### src/rtl/cpu_types_pkg.sv
// cpu_types_pkg: shared types for the datapath / memory side.
//   arb_state_t  : grant FSM states of mem_arbiter.
//   ramstate_t   : status reported by the RAM model each cycle.
//   ARB_STARVE_W : width of the instruction-starvation counter.
//   PERF_CNT_W   : width of the optional performance counters.
package cpu_types_pkg;

    localparam int unsigned ARB_STARVE_W = 4;
    localparam int unsigned PERF_CNT_W   = 32;

    typedef enum logic [1:0] {
        IDLE   = 2'd0,
        IGRANT = 2'd1,
        DGRANT = 2'd2
    } arb_state_t;

    typedef enum logic [1:0] {
        FREE   = 2'd0,
        BUSY   = 2'd1,
        ACCESS = 2'd2,
        ERROR  = 2'd3
    } ramstate_t;

    // True when the starvation counter has reached its configured ceiling.
    function automatic logic starve_at_limit(
        input logic [ARB_STARVE_W-1:0] cnt,
        input int unsigned             limit
    );
        return cnt == ARB_STARVE_W'(limit);
    endfunction

endpackage

### src/rtl/arb_perf_counter.sv
// arb_perf_counter: free-running event counter used by mem_arbiter when the
// MEM_ARBITER_PERF_CNT_EN macro is defined; absent from the build otherwise.
// Ports:
//   CLK   : clock
//   nRST  : asynchronous active-low reset, clears the count
//   inc   : count one event this cycle
//   count : current event count, wraps at 2^PERF_CNT_W
`ifdef MEM_ARBITER_PERF_CNT_EN
module arb_perf_counter
    import cpu_types_pkg::*;
(
    input  logic                  CLK,
    input  logic                  nRST,
    input  logic                  inc,
    output logic [PERF_CNT_W-1:0] count
);

    // Wrapping counter, natural modulo-2^N overflow.
    always_ff @(posedge CLK or negedge nRST) begin
        if (!nRST) begin
            count <= '0;
        end else if (inc) begin
            count <= count + PERF_CNT_W'(1);
        end
    end

endmodule
`endif

### src/rtl/mem_arbiter.sv
// mem_arbiter: shares one single-ported RAM between the instruction-fetch
// requester and the data load/store requester. Data has priority; a
// saturating starvation counter force-grants a pending fetch after
// STARVE_LIMIT consecutive data grants.
//
// Optional feature macro: MEM_ARBITER_PERF_CNT_EN (performance counters).
//
// Ports:
//   CLK, nRST          : clock, asynchronous active-low reset
//   iREN, iaddr        : instruction read request (held until ihit), address
//   dREN, dWEN         : data read / write request (held until dhit)
//   daddr, dstore      : data address, store data
//   ramstate, ramload  : RAM status and read data
//   ihit, dhit         : one-cycle completion strobes (never together)
//   iload, dload       : ramload passthrough, nonzero only during the hit
//   ramREN, ramWEN     : RAM enables
//   ramaddr, ramstore  : RAM address and write data
//   perf_icnt/dcnt/wait: completed fetches, completed data accesses,
//                        request cycles without a hit (0 when macro absent)
module mem_arbiter
    import cpu_types_pkg::*;
#(
    parameter int unsigned STARVE_LIMIT = 4,
    parameter int unsigned ADDR_W       = 32
) (
    input  logic                  CLK,
    input  logic                  nRST,
    input  logic                  iREN,
    input  logic [ADDR_W-1:0]     iaddr,
    input  logic                  dREN,
    input  logic                  dWEN,
    input  logic [ADDR_W-1:0]     daddr,
    input  logic [ADDR_W-1:0]     dstore,
    input  ramstate_t             ramstate,
    input  logic [ADDR_W-1:0]     ramload,
    output logic                  ihit,
    output logic                  dhit,
    output logic [ADDR_W-1:0]     iload,
    output logic [ADDR_W-1:0]     dload,
    output logic                  ramREN,
    output logic                  ramWEN,
    output logic [ADDR_W-1:0]     ramaddr,
    output logic [ADDR_W-1:0]     ramstore,
    output logic [PERF_CNT_W-1:0] perf_icnt,
    output logic [PERF_CNT_W-1:0] perf_dcnt,
    output logic [PERF_CNT_W-1:0] perf_wait
);

    arb_state_t              state;
    logic [ARB_STARVE_W-1:0] starve_cnt;
    logic                    dreq;
    logic                    starved;
    logic                    ram_done;
    logic                    ram_err;

    assign dreq     = dREN | dWEN;
    assign ram_done = (ramstate == ACCESS);
    assign ram_err  = (ramstate == ERROR);

    // A pending fetch overrides data priority once the counter is saturated.
    assign starved = iREN & starve_at_limit(starve_cnt, STARVE_LIMIT);

    // Hits are same-cycle: granted state, request still held, RAM reports ACCESS.
    assign ihit = (state == IGRANT) & iREN & ram_done;
    assign dhit = (state == DGRANT) & dreq & ram_done;

    assign iload = ihit ? ramload : '0;
    assign dload = dhit ? ramload : '0;

    // Grant FSM and starvation counter.
    always_ff @(posedge CLK or negedge nRST) begin
        if (!nRST) begin
            state      <= IDLE;
            starve_cnt <= '0;
        end else begin
            unique case (state)
                IDLE: begin
                    if (dreq && !starved) begin
                        state <= DGRANT;
                    end else if (iREN) begin
                        state <= IGRANT;
                    end
                end
                // Completion, RAM error or a withdrawn request all end the grant.
                IGRANT: begin
                    if (!iREN || ram_done || ram_err) begin
                        state <= IDLE;
                    end
                end
                DGRANT: begin
                    if (!dreq || ram_done || ram_err) begin
                        state <= IDLE;
                    end
                end
                default: state <= IDLE;
            endcase

            if (ihit || ((state == IDLE) && !iREN)) begin
                starve_cnt <= '0;
            end else if (dhit && iREN && !starve_at_limit(starve_cnt, STARVE_LIMIT)) begin
                starve_cnt <= starve_cnt + ARB_STARVE_W'(1);
            end
        end
    end

    // RAM drive decoded from the registered grant; quiet in IDLE.
    always_comb begin
        ramREN   = 1'b0;
        ramWEN   = 1'b0;
        ramaddr  = '0;
        ramstore = '0;
        unique case (state)
            IGRANT: begin
                ramREN  = 1'b1;
                ramaddr = iaddr;
            end
            DGRANT: begin
                // Write wins when both data enables are asserted.
                ramWEN   = dWEN;
                ramREN   = dREN & ~dWEN;
                ramaddr  = daddr;
                ramstore = dstore;
            end
            default: ;
        endcase
    end

`ifdef MEM_ARBITER_PERF_CNT_EN
    logic wait_inc;

    // A request is outstanding but nothing completed this cycle.
    assign wait_inc = (iREN | dreq) & ~ihit & ~dhit;

    arb_perf_counter u_perf_icnt (
        .CLK   (CLK),
        .nRST  (nRST),
        .inc   (ihit),
        .count (perf_icnt)
    );

    arb_perf_counter u_perf_dcnt (
        .CLK   (CLK),
        .nRST  (nRST),
        .inc   (dhit),
        .count (perf_dcnt)
    );

    arb_perf_counter u_perf_wait (
        .CLK   (CLK),
        .nRST  (nRST),
        .inc   (wait_inc),
        .count (perf_wait)
    );
`else
    assign perf_icnt = '0;
    assign perf_dcnt = '0;
    assign perf_wait = '0;
`endif

endmodule

### config.mk
export PLATFORM = ihp-sg13g2
export DESIGN_NAME = mem_arbiter
export DESIGN_NICKNAME = d
export VERILOG_FILES = /design/src/rtl/cpu_types_pkg.sv /design/src/rtl/arb_perf_counter.sv /design/src/rtl/mem_arbiter.sv
export SDC_FILE = /design/constraint.sdc
export NUM_CORES = 1
export LEC_CHECK = 0
export BUFFER_PORTS_ARGS = -buffer_cell sg13g2_buf_2
export CAP_MARGIN = 20
export CORE_MARGIN = 20
export CORE_UTILIZATION = 31
export DETAILED_ROUTE_END_ITERATION = 8
export PLACE_DENSITY = 0.88
export SYNTH_ARGS = -nofsm -noshare
export SYNTH_HDL_FRONTEND = slang
export SYNTH_SLANG_ARGS = --single-unit
### constraint.sdc
create_clock -name CLK -period 3.15 [get_ports CLK]
set_clock_uncertainty 0.05 [all_clocks]
set_input_delay 0.315 -clock CLK [delete_from_list [all_inputs] [get_ports CLK]]
set_output_delay 0.315 -clock CLK [all_outputs]
set_load 0.02 [all_outputs]
### ihp-sg13g2_excerpts/config.mk
# Some lines of ihp-sg13g2/config.mk
# A value set with ?= is a default, which the design's own settings replace.
export DONT_USE_CELLS += \
sg13g2_lgcp_1 \
sg13g2_sighold \
sg13g2_slgcp_1 \
sg13g2_dfrbp_2
export MIN_ROUTING_LAYER    ?= Metal2
export MAX_ROUTING_LAYER    ?= Metal5
### ihp-sg13g2_excerpts/tech.lef
# Some lines of ihp-sg13g2/lef/sg13g2_tech.lef
LAYER Metal2
  TYPE ROUTING ;
  DIRECTION VERTICAL ;
  PITCH 0.48 ;
  WIDTH 0.20 ;
END Metal2
LAYER Metal3
  TYPE ROUTING ;
  DIRECTION HORIZONTAL ;
  PITCH 0.42 ;
  WIDTH 0.20 ;
END Metal3
LAYER Metal4
  TYPE ROUTING ;
  DIRECTION VERTICAL ;
  PITCH 0.48 ;
  WIDTH 0.20 ;
END Metal4
LAYER Metal5
  TYPE ROUTING ;
  DIRECTION HORIZONTAL ;
  PITCH 0.42 ;
  WIDTH 0.20 ;
END Metal5
# Some lines of ihp-sg13g2/lef/sg13g2_stdcell.lef
SITE CoreSite
  CLASS CORE ;
  SIZE 0.48 BY 3.78 ;
END CoreSite
### ihp-sg13g2_excerpts/setRC.tcl
# Some lines of ihp-sg13g2/setRC.tcl
# Resistance in kohm and capacitance in pF, per um of wire. Final timing uses extracted values instead.
set_layer_rc -layer Metal2 -resistance 2.53519E-03 -capacitance 1.69121E-04
set_layer_rc -layer Metal3 -resistance 1.54329E-03 -capacitance 1.82832E-04
set_layer_rc -layer Metal4 -resistance 6.31424E-04 -capacitance 1.66454E-04
set_layer_rc -layer Metal5 -resistance 6.84051E-04 -capacitance 8.57431E-05
set_wire_rc -signal -resistance 2.07259E-03 -capacitance 1.73072E-04
set_wire_rc -clock -resistance 2.48603E-03 -capacitance 1.44812E-04
### ihp-sg13g2_excerpts/cells.lib
/* Parts of the Liberty data used for synthesis and timing (excerpt, values as in the source). It
   holds, for a selection of cell families, the type with the most total area after synthesis of run
   1. It also covers part of the worst setup path after synthesis of run 1. Delay tables are given
   for some arcs of that path. Other cells, attributes and tables are omitted. */
/* ihp-sg13g2/lib/sg13g2_stdcell_typ_1p20V_25C.lib */
library (sg13g2_stdcell_typ_1p20V_25C) {
  delay_model : table_lookup;
  capacitive_load_unit (1,pf);
  leakage_power_unit : "1pW";
  time_unit : "1ns";
  voltage_unit : "1V";
  nom_temperature : 25;
  nom_voltage : 1.2;
  operating_conditions (sg13g2_stdcell_typ_1p20V_25C) {
    process : 1;
    temperature : 25;
    voltage : 1.2;
  }
  lu_table_template (TIMING_DELAY_7x7ds1) {
    variable_1 : input_net_transition;
    variable_2 : total_output_net_capacitance;
  }
  cell (sg13g2_a22oi_1) {
    area : 10.8486;
    cell_leakage_power : 138.865;
    pin (Y) {
      direction : "output";
      function : "!((A1*A2)+(B1*B2))";
    }
    pin (A1) {
      direction : "input";
      capacitance : 0.00310361;
    }
    pin (A2) {
      direction : "input";
      capacitance : 0.00309569;
    }
    pin (B1) {
      direction : "input";
      capacitance : 0.00303787;
    }
    pin (B2) {
      direction : "input";
      capacitance : 0.00301539;
    }
  }
  cell (sg13g2_and2_1) {
    area : 9.072;
    cell_leakage_power : 137.61;
    pin (X) {
      direction : "output";
      function : "(A*B)";
      timing () {
        related_pin : "B";
        timing_sense : positive_unate;
        timing_type : combinational;
        cell_rise (TIMING_DELAY_7x7ds1) {
          index_1 ("0.0186, 0.0966, 0.174, 0.3294, 0.6408, 1.263, 2.5074");
          index_2 ("0.001, 0.0234, 0.039, 0.0648, 0.108, 0.18, 0.3");
          values ( \
            "0.0708644, 0.139707, 0.183297, 0.254913, 0.374553, 0.573992, 0.906072", \
            "0.101782, 0.171414, 0.21506, 0.286705, 0.406499, 0.60576, 0.938076", \
            "0.12286, 0.19369, 0.237393, 0.309169, 0.428788, 0.628273, 0.960245", \
            "0.153264, 0.226618, 0.270243, 0.341977, 0.461873, 0.661303, 0.993491", \
            "0.194895, 0.275986, 0.319144, 0.390797, 0.510158, 0.709518, 1.04161", \
            "0.249501, 0.343695, 0.388548, 0.460117, 0.57928, 0.778562, 1.11102", \
            "0.321032, 0.436225, 0.485923, 0.559083, 0.679413, 0.879465, 1.2122" \
          );
        }
      }
    }
    pin (A) {
      direction : "input";
      capacitance : 0.00254256;
    }
    pin (B) {
      direction : "input";
      capacitance : 0.00253612;
    }
  }
  cell (sg13g2_buf_1) {
    area : 7.2576;
    cell_leakage_power : 110.317;
    pin (X) {
      direction : "output";
      function : "A";
      timing () {
        related_pin : "A";
        timing_sense : positive_unate;
        timing_type : combinational;
        cell_rise (TIMING_DELAY_7x7ds1) {
          index_1 ("0.0186, 0.0966, 0.174, 0.3294, 0.6408, 1.263, 2.5074");
          index_2 ("0.001, 0.0234, 0.039, 0.0648, 0.108, 0.18, 0.3");
          values ( \
            "0.0497009, 0.115315, 0.158891, 0.230819, 0.350969, 0.551218, 0.884669", \
            "0.0829743, 0.149228, 0.192875, 0.26469, 0.385024, 0.585176, 0.91895", \
            "0.103788, 0.170779, 0.214343, 0.286279, 0.406452, 0.606907, 0.940268", \
            "0.132908, 0.202704, 0.246186, 0.317797, 0.437829, 0.63809, 0.971759", \
            "0.172056, 0.249008, 0.292117, 0.363637, 0.483223, 0.683356, 1.01661", \
            "0.224761, 0.315172, 0.358203, 0.429152, 0.5489, 0.747993, 1.08054", \
            "0.295565, 0.406667, 0.45348, 0.525325, 0.64542, 0.845755, 1.1786" \
          );
        }
      }
    }
    pin (A) {
      direction : "input";
      capacitance : 0.00226339;
    }
  }
  cell (sg13g2_dfrbpq_1) {
    area : 48.9888;
    cell_leakage_power : 510.516;
    pin (Q) {
      direction : "output";
      function : "IQ";
    }
    pin (CLK) {
      direction : "input";
      capacitance : 0.00276968;
    }
    pin (D) {
      direction : "input";
      capacitance : 0.00141962;
    }
    pin (RESET_B) {
      direction : "input";
      capacitance : 0.00508666;
    }
    ff (IQ,IQN) {
      clear : "RESET_B'";
      clocked_on : "CLK";
      next_state : "D";
    }
  }
  cell (sg13g2_nor2_1) {
    area : 7.2576;
    pin (Y) {
      direction : "output";
      function : "!(A+B)";
      timing () {
        related_pin : "B";
        timing_sense : negative_unate;
        timing_type : combinational;
        cell_rise (TIMING_DELAY_7x7ds1) {
          index_1 ("0.0186, 0.0966, 0.174, 0.3294, 0.6408, 1.263, 2.5074");
          index_2 ("0.001, 0.0234, 0.039, 0.0648, 0.108, 0.18, 0.3");
          values ( \
            "0.0354437, 0.167884, 0.257977, 0.406183, 0.654438, 1.06774, 1.75696", \
            "0.0583183, 0.203188, 0.293381, 0.442158, 0.690831, 1.10461, 1.79402", \
            "0.0706742, 0.236449, 0.327929, 0.476635, 0.725244, 1.14, 1.82824", \
            "0.0875366, 0.294866, 0.395804, 0.54924, 0.798443, 1.21217, 1.90141", \
            "0.110238, 0.382659, 0.507416, 0.682432, 0.944948, 1.36212, 2.05097", \
            "0.139966, 0.503209, 0.664244, 0.885028, 1.19355, 1.64636, 2.34522", \
            "0.178398, 0.659607, 0.878351, 1.16965, 1.5666, 2.11326, 2.89652" \
          );
        }
      }
    }
    pin (A) {
      direction : "input";
      capacitance : 0.00304068;
    }
    pin (B) {
      direction : "input";
      capacitance : 0.00291906;
    }
  }
}
Use of the excerpt's cells after synthesis of run 1
{"lib_cell": "and2_1", "n": 97, "total_area_um2": 880.0}
{"lib_cell": "buf_1", "n": 109, "total_area_um2": 791.1}
{"lib_cell": "a22oi_1", "n": 32, "total_area_um2": 347.2}
{"lib_cell": "dfrbpq_1", "n": 6, "total_area_um2": 293.9}
{"lib_cell": "nor2_1", "n": 5, "total_area_um2": 36.3}
{"lib_cell": "types not in the excerpt (19)", "n": 74, "total_area_um2": 618.7}
{"lib_cell": "all cells", "n": 323, "total_area_um2": 2967.1}

Slew, load and delay along the worst setup path after synthesis of run 1
No wires, ideal clock.
{"block": "synth_path_start", "path_kind": "input to output", "port_arrival_ns": 0.3150}
{"lib_cell": "nand3b_1", "arc": "A_N -> Y", "edge_in_out": "fall -> fall", "input_transition_ns": 0.0000, "output_load_pF": 0.0080, "arc_delay_ns": 0.1116}
{"lib_cell": "nor2_1", "arc": "B -> Y", "edge_in_out": "fall -> rise", "input_transition_ns": 0.0921, "output_load_pF": 0.0146, "arc_delay_ns": 0.1448}
{"lib_cell": "buf_1", "arc": "A -> X", "edge_in_out": "rise -> rise", "input_transition_ns": 0.1444, "output_load_pF": 0.0433, "arc_delay_ns": 0.2181}
{"lib_cell": "and2_1", "arc": "B -> X", "edge_in_out": "rise -> rise", "input_transition_ns": 0.1844, "output_load_pF": 0.0200, "arc_delay_ns": 0.1851}
{"block": "synth_capture", "t_arrival_ns": 0.9746, "t_required_ns": 2.7850, "path_slack_ns": 1.8104}

==> reports/results.tsv, run 1 <==
metric	value	unit
n_fill_cell	570	
final_cell_mix	buf_2 (266), and2_1 (97), tielo (96)	
switching_power	230	uW
stdcell_area	5410	um^2
hold_slack	0.267	ns
initial_core_util	0.322	
postSynthAreaPerCell	9.19	um^2
slowest_stage	dfrbpq_1	
synthTopCellsByArea	and2_1 (30%), buf_1 (27%), a22oi_1 (12%), dfrbpq_1 (9.9%), inv_1 (6.6%)	
cp_common_cell	buf_1	
ant_nets	0	
cts-root-buf	buf_4	
synth_area	2970	um^2
drv_fanout	0	
synth_xor_area_frac	0.00489	
cts.path.max_buffers	2	
p_int	274	uW
die_w	138	um
dp_hpwl	17100	um
wl	18200	um
dieArea	19000	um^2
synthSimpleGateAreaFrac	0.391	
status	finished, final reports clean	
cpPeakStageDelay	0.23	ns
gp_congestion	0.757	
dp.cells	594	
antenna_found_initial	0	
seq_power_share	0.223	
synth_seq_cells	6	
finalNonFillerCells	597	
drt_iter0_markers	151	
worstMarginPinSlew	0.261	ns
drtPass1Iterations	4	
slew_viol_final	0	
period_needed	1.90	ns
path_cells	nand2b_2 -> nor4_2 -> buf_1 -> buf_1 -> buf_1 -> and2_1 -> buf_2	
ir_drop	1160	uV
setup_viol	0	
cts_tree	done	
yosys_warnings	1	
endpoint_kind	output pin	
cts_setup_buffers	0	
well_tap_count	0	
critPathKind	reg -> out	
synth_comb_area_leader	simple AND/OR/NAND/NOR gates	
finish.utilization	0.588	
arrival	1.53	ns
mostFrequentLayoutCell	buf_2	
diodes	0	
p_clk_frac	0.101	
clkLatencyLatePin	0.16	ns
grt_overflow_total	0	
synth_compound_area_frac	0.146	
power.leakage	269	nW
post_dp_cell_area	5370	um^2
vias	2723	
yosys.area.top_type	and2_1	
fin_crit_sh	0.603	
ios	363	
grt_pass1_vias	2584	
cts_max_level	1	
setup_tns	0	ns
drv_cap	0	
grt_first_pass_wirelength	24300	um
rsz0062_at_grt	false	
clk_pin_slew	0.03	ns
share_comb_of_total_power	0.676	
cts_resized	0	
required	2.78	ns
hold_buffers	0	
crit_path_max_fanout	8	
switching_share	0.456	
final_nets	734	
routedWlPerCell	30.5	um
syn2layout_area_growth	82.3	%
die_h	138	um
cts_sinks	6	
core	9210	um^2
cts_buffers	3	
multi_input_comb_area	1610	um^2
crit_path_start_kind	register	
drc	0	
hp-class	reg -> reg	
io_buffer_count	266	
seqCellArea	294	um^2
ys_types	24	
p_per_area	93.1	nW/um^2
row_count	25	
synth_seq_area_share	0.0991	
grt_start_max_net_pins	9	
track_usage	0.123	
hold_viol	0	
fmax	527	MHz
synth_mux_area_frac	0	
slew_headroom	0.896	
vias_per_cell	4.56	
yosys.area.top_type_share	0.297	
syn_inst	323	
drive_gt1_frac	0.454	
-- flip-flops by register name (all words and copies together), names as in the netlist --
name	flops
state	2
starve_cnt	4
-- final cells by class --
| type | count | area share |
|---|---|---|
| multi-input combinational | 168 | 0.297 |
| tie | 96 | 0.129 |
| timing repair buffer | 288 | 0.475 |
| clock buffer | 3 | 0.00805 |
| inverter | 36 | 0.0362 |
| sequential | 6 | 0.0543 |
-- per-stage QoR --
stage | total power [mW] | setup WS (ns)
CTS | 0.495 | 1.22
global placement | 0.436 | 1.36
global route | 0.532 | 1.09
floorplan | 0.317 | 1.81
finish | 0.504 | 1.25
detailed placement | 0.443 | 1.27
-- cells by family (layout without fill, tap and decap cells) --
group | count (synthesis) | count (layout)
DFF | 6 | 6
AOI/OAI and AO/OA | 41 | 41
buffers and inverters | 148 | 327
other | 1 | 96
and+or+nand+nor | 126 | 126
xor gates and xnor gates | 1 | 1
-- final timing paths --
| path | startpoint | endpoint | slack, ns | cells past startpoint |
|---|---|---|---|---|
| min | starve_cnt[2] | starve_cnt[2] | 0.27 | 2 |
| max in group asynchronous | nRST | state[1] | 2.70 | 1 |
| max | state[0] | dload[16] | 1.25 | 7 |
| min reg2reg | starve_cnt[2] | starve_cnt[2] | 0.27 | 2 |
| min in group asynchronous | nRST | starve_cnt[2] | 0.33 | 1 |
| max reg2reg | state[0] | starve_cnt[0] | 2.10 | 4 |
-- layer usage --
metal | wire length, um | share of wire | global-route usage | vias to the layer above
Metal2 | 9720 | 0.53 | 0.320 | 1261
Metal4 | 546 | 0.030 | 0.00147 | 0
Metal1 | - | - | - | 1369
Metal5 | 0 | 0 | 0 | -
Metal3 | 7930 | 0.44 | 0.188 | 93
-- synth_stat cells --
| library cell | count |
|---|---|
| nand3b_1 | 1 |
| nand2b_1 | 2 |
| nand2b_2 | 1 |
| nand4_1 | 1 |
| nand3_1 | 1 |
| and2_1 | 97 |
| inv_1 | 36 |
| nor2_1 | 5 |
| a221oi_1 | 1 |
| a22oi_1 | 32 |
| nor4_1 | 2 |
| buf_1 | 109 |
| or2_1 | 2 |
| or3_1 | 2 |
| dfrbpq_1 | 6 |
| nor4_2 | 1 |
| o21ai_1 | 5 |
| nand2_1 | 5 |
| nor2b_1 | 4 |
| a21oi_1 | 3 |
| buf_8 | 3 |
| tielo | 1 |
| xnor2_1 | 1 |
| nor3_1 | 2 |
-- worst max-delay path: cells and delay by family (launching register included) --
| family | cells | cell delay, ns |
|---|---|---|
| buffers and inverters | 4 | 0.66 |
| flip-flops | 1 | 0.23 |
| AND/OR/NAND/NOR | 3 | 0.50 |
-- power groups by stage --
stage | sequential [mW] | combinational, mW | clock, mW
finish | 0.113 | 0.341 | 0.0508
floorplan | 0.112 | 0.205 | 0
global route | 0.113 | 0.363 | 0.0559
CTS | 0.112 | 0.331 | 0.0514
detailed placement | 0.113 | 0.330 | 0
global placement | 0.113 | 0.323 | 0
No activity file was read; power rests on OpenSTA's default activity.
==> run 2: changes to the inputs <==
--- a/config.mk
+++ b/config.mk
@@ -8,9 +8,9 @@
 export BUFFER_PORTS_ARGS = -buffer_cell sg13g2_buf_2
 export CAP_MARGIN = 20
 export CORE_MARGIN = 20
-export CORE_UTILIZATION = 31
+export CORE_UTILIZATION = 29
 export DETAILED_ROUTE_END_ITERATION = 8
-export PLACE_DENSITY = 0.88
+export PLACE_DENSITY = 0.83
 export SYNTH_ARGS = -nofsm -noshare
 export SYNTH_HDL_FRONTEND = slang
 export SYNTH_SLANG_ARGS = --single-unit
==> constraint.sdc (replaced) <==
create_clock -name CLK -period 1.9 [get_ports CLK]
set_clock_uncertainty 0.05 [all_clocks]
set_input_delay 0.19 -clock CLK [delete_from_list [all_inputs] [get_ports CLK]]
set_output_delay 0.19 -clock CLK [all_outputs]
set_load 0.02 [all_outputs]
==> reports/results.tsv, run 2 (synthesis gave the netlist of run 1 again) <==
metric	value	unit
antenna_found_initial	0	
p_per_area	155	nW/um^2
largest_reg_flops	4	
cts_setup_buffers	0	
grt_first_pass_wirelength	24200	um
biggestRegsByFlops	starve_cnt: 4 flops, state: 2 flops	
dp_hpwl	17700	um
crit_path_max_fanout	8	
drt_iter0_markers	154	
cpPeakStageDelay	0.26	ns
critPathKind	reg -> out	
drive_gt1_frac	0.454	
die_h	141	um
status	finished, final reports clean	
arrival	1.34	ns
core	9910	um^2
ios	363	
die_w	141	um
ir_drop	2210	uV
period_needed	1.58	ns
wl	18800	um
endpoint_kind	output pin	
slowest_stage	nor4_2	
routedWlPerCell	31.4	um
row_count	26	
largest-register	starve_cnt	
track_usage	0.120	
mostFrequentLayoutCell	buf_2	
drtPass1Iterations	4	
multi_input_comb_area	1610	um^2
hp-class	in -> reg	
well_tap_count	0	
fin_crit_sh	0.832	
diodes	0	
final_cell_mix	buf_2 (267), and2_1 (97), tielo (96)	
grt_pass1_vias	2646	
post_dp_cell_area	5390	um^2
fmax	633	MHz
ant_nets	0	
finish.utilization	0.548	
setup_viol	0	
slew_viol_final	0	
hold_buffers	0	
cts-root-buf	buf_4	
cts.path.max_buffers	2	
clk_pin_slew	0.03	ns
cp_top_family	simple AND/OR/NAND/NOR gates	
cts_resized	0	
drc	0	
gp_congestion	0.657	
initial_core_util	0.300	
vias	2784	
clkLatencyLatePin	0.15	ns
grt_overflow_total	0	
cts_max_level	1	
setup_tns	0	ns
cp_common_cell	buf_2	
path_cells	nand2b_2 -> nor4_2 -> buf_2 -> buf_1 -> and2_1 -> buf_2	
io_buffer_count	266	
cts_tree	done	
drv_cap	0	
required	1.66	ns
hold_viol	0	
cts_buffers	3	
rsz0062_at_grt	false	
slew_headroom	0.865	
dieArea	19900	um^2
drv_fanout	0	
final_nets	736	
syn2layout_area_growth	82.9	%
vias_per_cell	4.65	
crit_path_start_kind	register	
cp_num_buf_inv	3	
seqCellArea	294	um^2
cts_sinks	6	
power.leakage	310	nW
grt_start_max_net_pins	9	
worstMarginPinSlew	0.340	ns
n_fill_cell	623	
stdcell_area	5430	um^2
run 2: cell count changes in the layout (fill, tap and decap cells not counted):
cell / previous run / this run
buf_2: 266 / 267
buf_1: 22 / 23
run 2: power by group:
group	internal (mW)	switching (mW)
Clock	0.0574	0.0262
Combinational	0.218	0.354
Sequential	0.179	0.00696
Total	0.455	0.387
run 2: per-stage QoR:
| step | hold slack (ns) | std cells | power [mW] | worst slack [ns] |
|---|---|---|---|---|
| after floorplan | 0.226 | 418 | 0.525 | 0.705 |
| after global placement | 0.256 | 596 | 0.734 | 0.531 |
| after detailed placement | 0.258 | 596 | 0.745 | 0.481 |
| after CTS | 0.177 | 599 | 0.831 | 0.309 |
| after global routing | 0.190 | 599 | 0.889 | 0.189 |
| final | 0.177 | 599 | 0.842 | 0.320 |
run 2: final timing paths:
kind                               start       endpoint  slack, ns  cells after the start
setup / recovery                state[0]      dload[21]       0.32                      6
max in group asynchronous           nRST       state[0]       1.58                      1
setup reg to reg                state[0]  starve_cnt[0]       0.90                      4
hold / removal                      iREN       state[0]       0.18                      3
min in group asynchronous           nRST  starve_cnt[2]       0.20                      1
hold reg to reg            starve_cnt[2]  starve_cnt[2]       0.26                      2
run 2: cell type report:
class / count / area share
Timing Repair Buffer: 290 / 0.477
Multi-Input combinational cell: 168 / 0.296
Tie cell: 96 / 0.128
Sequential cell: 6 / 0.0541
Inverter: 36 / 0.0361
Clock buffer: 3 / 0.00802
run 2: worst reg2reg max path, stage delays in order (launching register included):
cell	delay, ns
dfrbpq_1	0.22
nand2b_2	0.16
or3_1	0.22
or3_1	0.16
a21oi_1	0.07
run 2: routing by layer:
layer | track usage | routed length (um) | vias up
Metal1 | - | - | 1375
Metal2 | 0.290 | 8890 | 1264
Metal3 | 0.178 | 8080 | 133
Metal4 | 0.0210 | 1510 | 12
Metal5 | 0.00763 | 326 | -
==> run 3: changes to the inputs <==
--- a/config.mk
+++ b/config.mk
@@ -8,9 +8,9 @@
 export BUFFER_PORTS_ARGS = -buffer_cell sg13g2_buf_2
 export CAP_MARGIN = 20
 export CORE_MARGIN = 20
-export CORE_UTILIZATION = 29
+export CORE_UTILIZATION = 26
 export DETAILED_ROUTE_END_ITERATION = 8
-export PLACE_DENSITY = 0.83
+export PLACE_DENSITY = 0.79
 export SYNTH_ARGS = -nofsm -noshare
 export SYNTH_HDL_FRONTEND = slang
 export SYNTH_SLANG_ARGS = --single-unit
==> constraint.sdc (replaced) <==
create_clock -name CLK -period 1.3 [get_ports CLK]
set_clock_uncertainty 0.05 [all_clocks]
set_input_delay 0.13 -clock CLK [delete_from_list [all_inputs] [get_ports CLK]]
set_output_delay 0.13 -clock CLK [all_outputs]
set_load 0.02 [all_outputs]
==> reports/results.tsv, run 3 (synthesis gave the netlist of run 1 again) <==
metric	value	unit
fin_crit_sh	0.972	
drv_cap	0	
finish.utilization	0.517	
place_ws	0.0313	ns
drive_gt1_frac	0.473	
largest_reg_flops	4	
multi_input_comb_area	1620	um^2
cts_sinks	6	
hp-class	in -> reg	
critPathKind	reg -> out	
vias_per_cell	4.66	
status	finished, final reports clean	
largest-register	starve_cnt	
grt_first_pass_wirelength	25700	um
initial_core_util	0.273	
hold_viol	0	
core	10900	um^2
die_h	147	um
cts.path.max_buffers	2	
dp_hpwl	18500	um
drt_iter0_markers	124	
arrival	1.08	ns
dieArea	21600	um^2
dr_wl_metal3	8280	um
clkLatencyLatePin	0.15	ns
hold_slack	0.123	ns
wl	19900	um
clk_pin_slew	0.03	ns
crit-reg2reg-capture	starve_cnt[2]	
hold_depth	2	
ant_nets	0	
fmax	791	MHz
drtPass1Iterations	4	
grt_pass1_vias	2732	
grt_overflow_total	0	
cts_max_level	1	
syn2layout_area_growth	89.5	%
vias	2854	
final_cell_mix	buf_2 (275), and2_1 (97), tielo (96)	
io_buffer_count	266	
p_per_area	225	nW/um^2
drc	0	
die_w	147	um
ios	363	
cp_common_cell	buf_2	
n_fill_cell	705	
startpoint	state[0]	
seqCellArea	298	um^2
drv_fanout	0	
path_cells	nand2b_2 -> nor4_2 -> buf_2 -> buf_2 -> and2_1 -> buf_2	
required	1.12	ns
min-delay-start	ramstate[1]	
crit_path_max_fanout	8	
well_tap_count	0	
biggestRegsByFlops	starve_cnt: 4 flops, state: 2 flops	
wl_metal4	1130	um
period_needed	1.26	ns
cts_buffers	3	
slew_viol_final	0	
setup_slack	0.0360	ns
cts_tree	done	
diodes	0	
track_usage	0.115	
ff2ff_path_depth	5	
r2r_setup_slack	0.27	ns
holdPathEnd	state[1]	
slew_headroom	0.895	
top_layer	Metal5	
slowest_stage	dfrbpq_2	
gp_congestion	0.687	
worstMarginPinSlew	0.264	ns
row_count	27	
endpoint_kind	output pin	
hold_buffers	0	
setup_viol	0	
r2r-start	state[0]	
antenna_found_initial	0	
grt_start_max_net_pins	9	
setup_tns	0	ns
routedWlPerCell	32.5	um
power.leakage	361	nW
cts-root-buf	buf_4	
mostFrequentLayoutCell	buf_2	
metal2_length	10400	um
crit_path_start_kind	register	
cpPeakStageDelay	0.19	ns
final_nets	750	
power	1.27	mW
rsz0062_at_grt	true	
ir_drop	2930	uV
==> run 3: worst max-delay path by stage <==
stage                       end  slack, ns
floorplan             dload[22]       0.16
global placement      dload[13]       0.09
detailed placement     dload[3]       0.03
CTS                 ramaddr[26]      0.008
global route           dload[7]      -0.02
finish                 dload[7]       0.04
==> run 3: area by class of cell <==
| cell class | instances | area share |
|---|---|---|
| inverter | 36 | 0.0348 |
| tie | 96 | 0.124 |
| multi-input combinational | 168 | 0.287 |
| clock buffer | 3 | 0.00774 |
| sequential | 6 | 0.0529 |
| timing repair buffer | 304 | 0.493 |
==> run 3: worst max-delay path: cells and delay by family (launching register included) <==
kind,cells,cell delay (ns)
buffers and inverters,3,0.38
flip-flops,1,0.19
AND/OR/NAND/NOR,3,0.36
==> run 3: power by group <==
group          internal, mW  switching (mW)
Sequential            0.264          0.0102
Clock                0.0838          0.0383
Combinational         0.341           0.531
==> run 3: stage by stage <==
stage / area, um^2 / cells
floorplan: 3660 / 418
global placement: 5480 / 607
detailed placement: 5480 / 607
CTS: 5570 / 614
global route: 5630 / 613
finish: 5630 / 613
==> run 3: repair_timing <==
action | 4_1_cts | 5_1_grt
setup buffers | 4 | 0
endpoints found under the setup margin | 69 | 97
pin swaps | 1 | 3
gates resized for setup | 7 | 12
hold endpoints to repair | 0 | 0
==> run 3: layer usage <==
| layer | track usage | vias to the layer above |
|---|---|---|
| Metal1 | - | 1405 |
| Metal2 | 0.295 | 1340 |
| Metal3 | 0.169 | 105 |
| Metal4 | 0.0125 | 4 |
| Metal5 | 0.00247 | - |
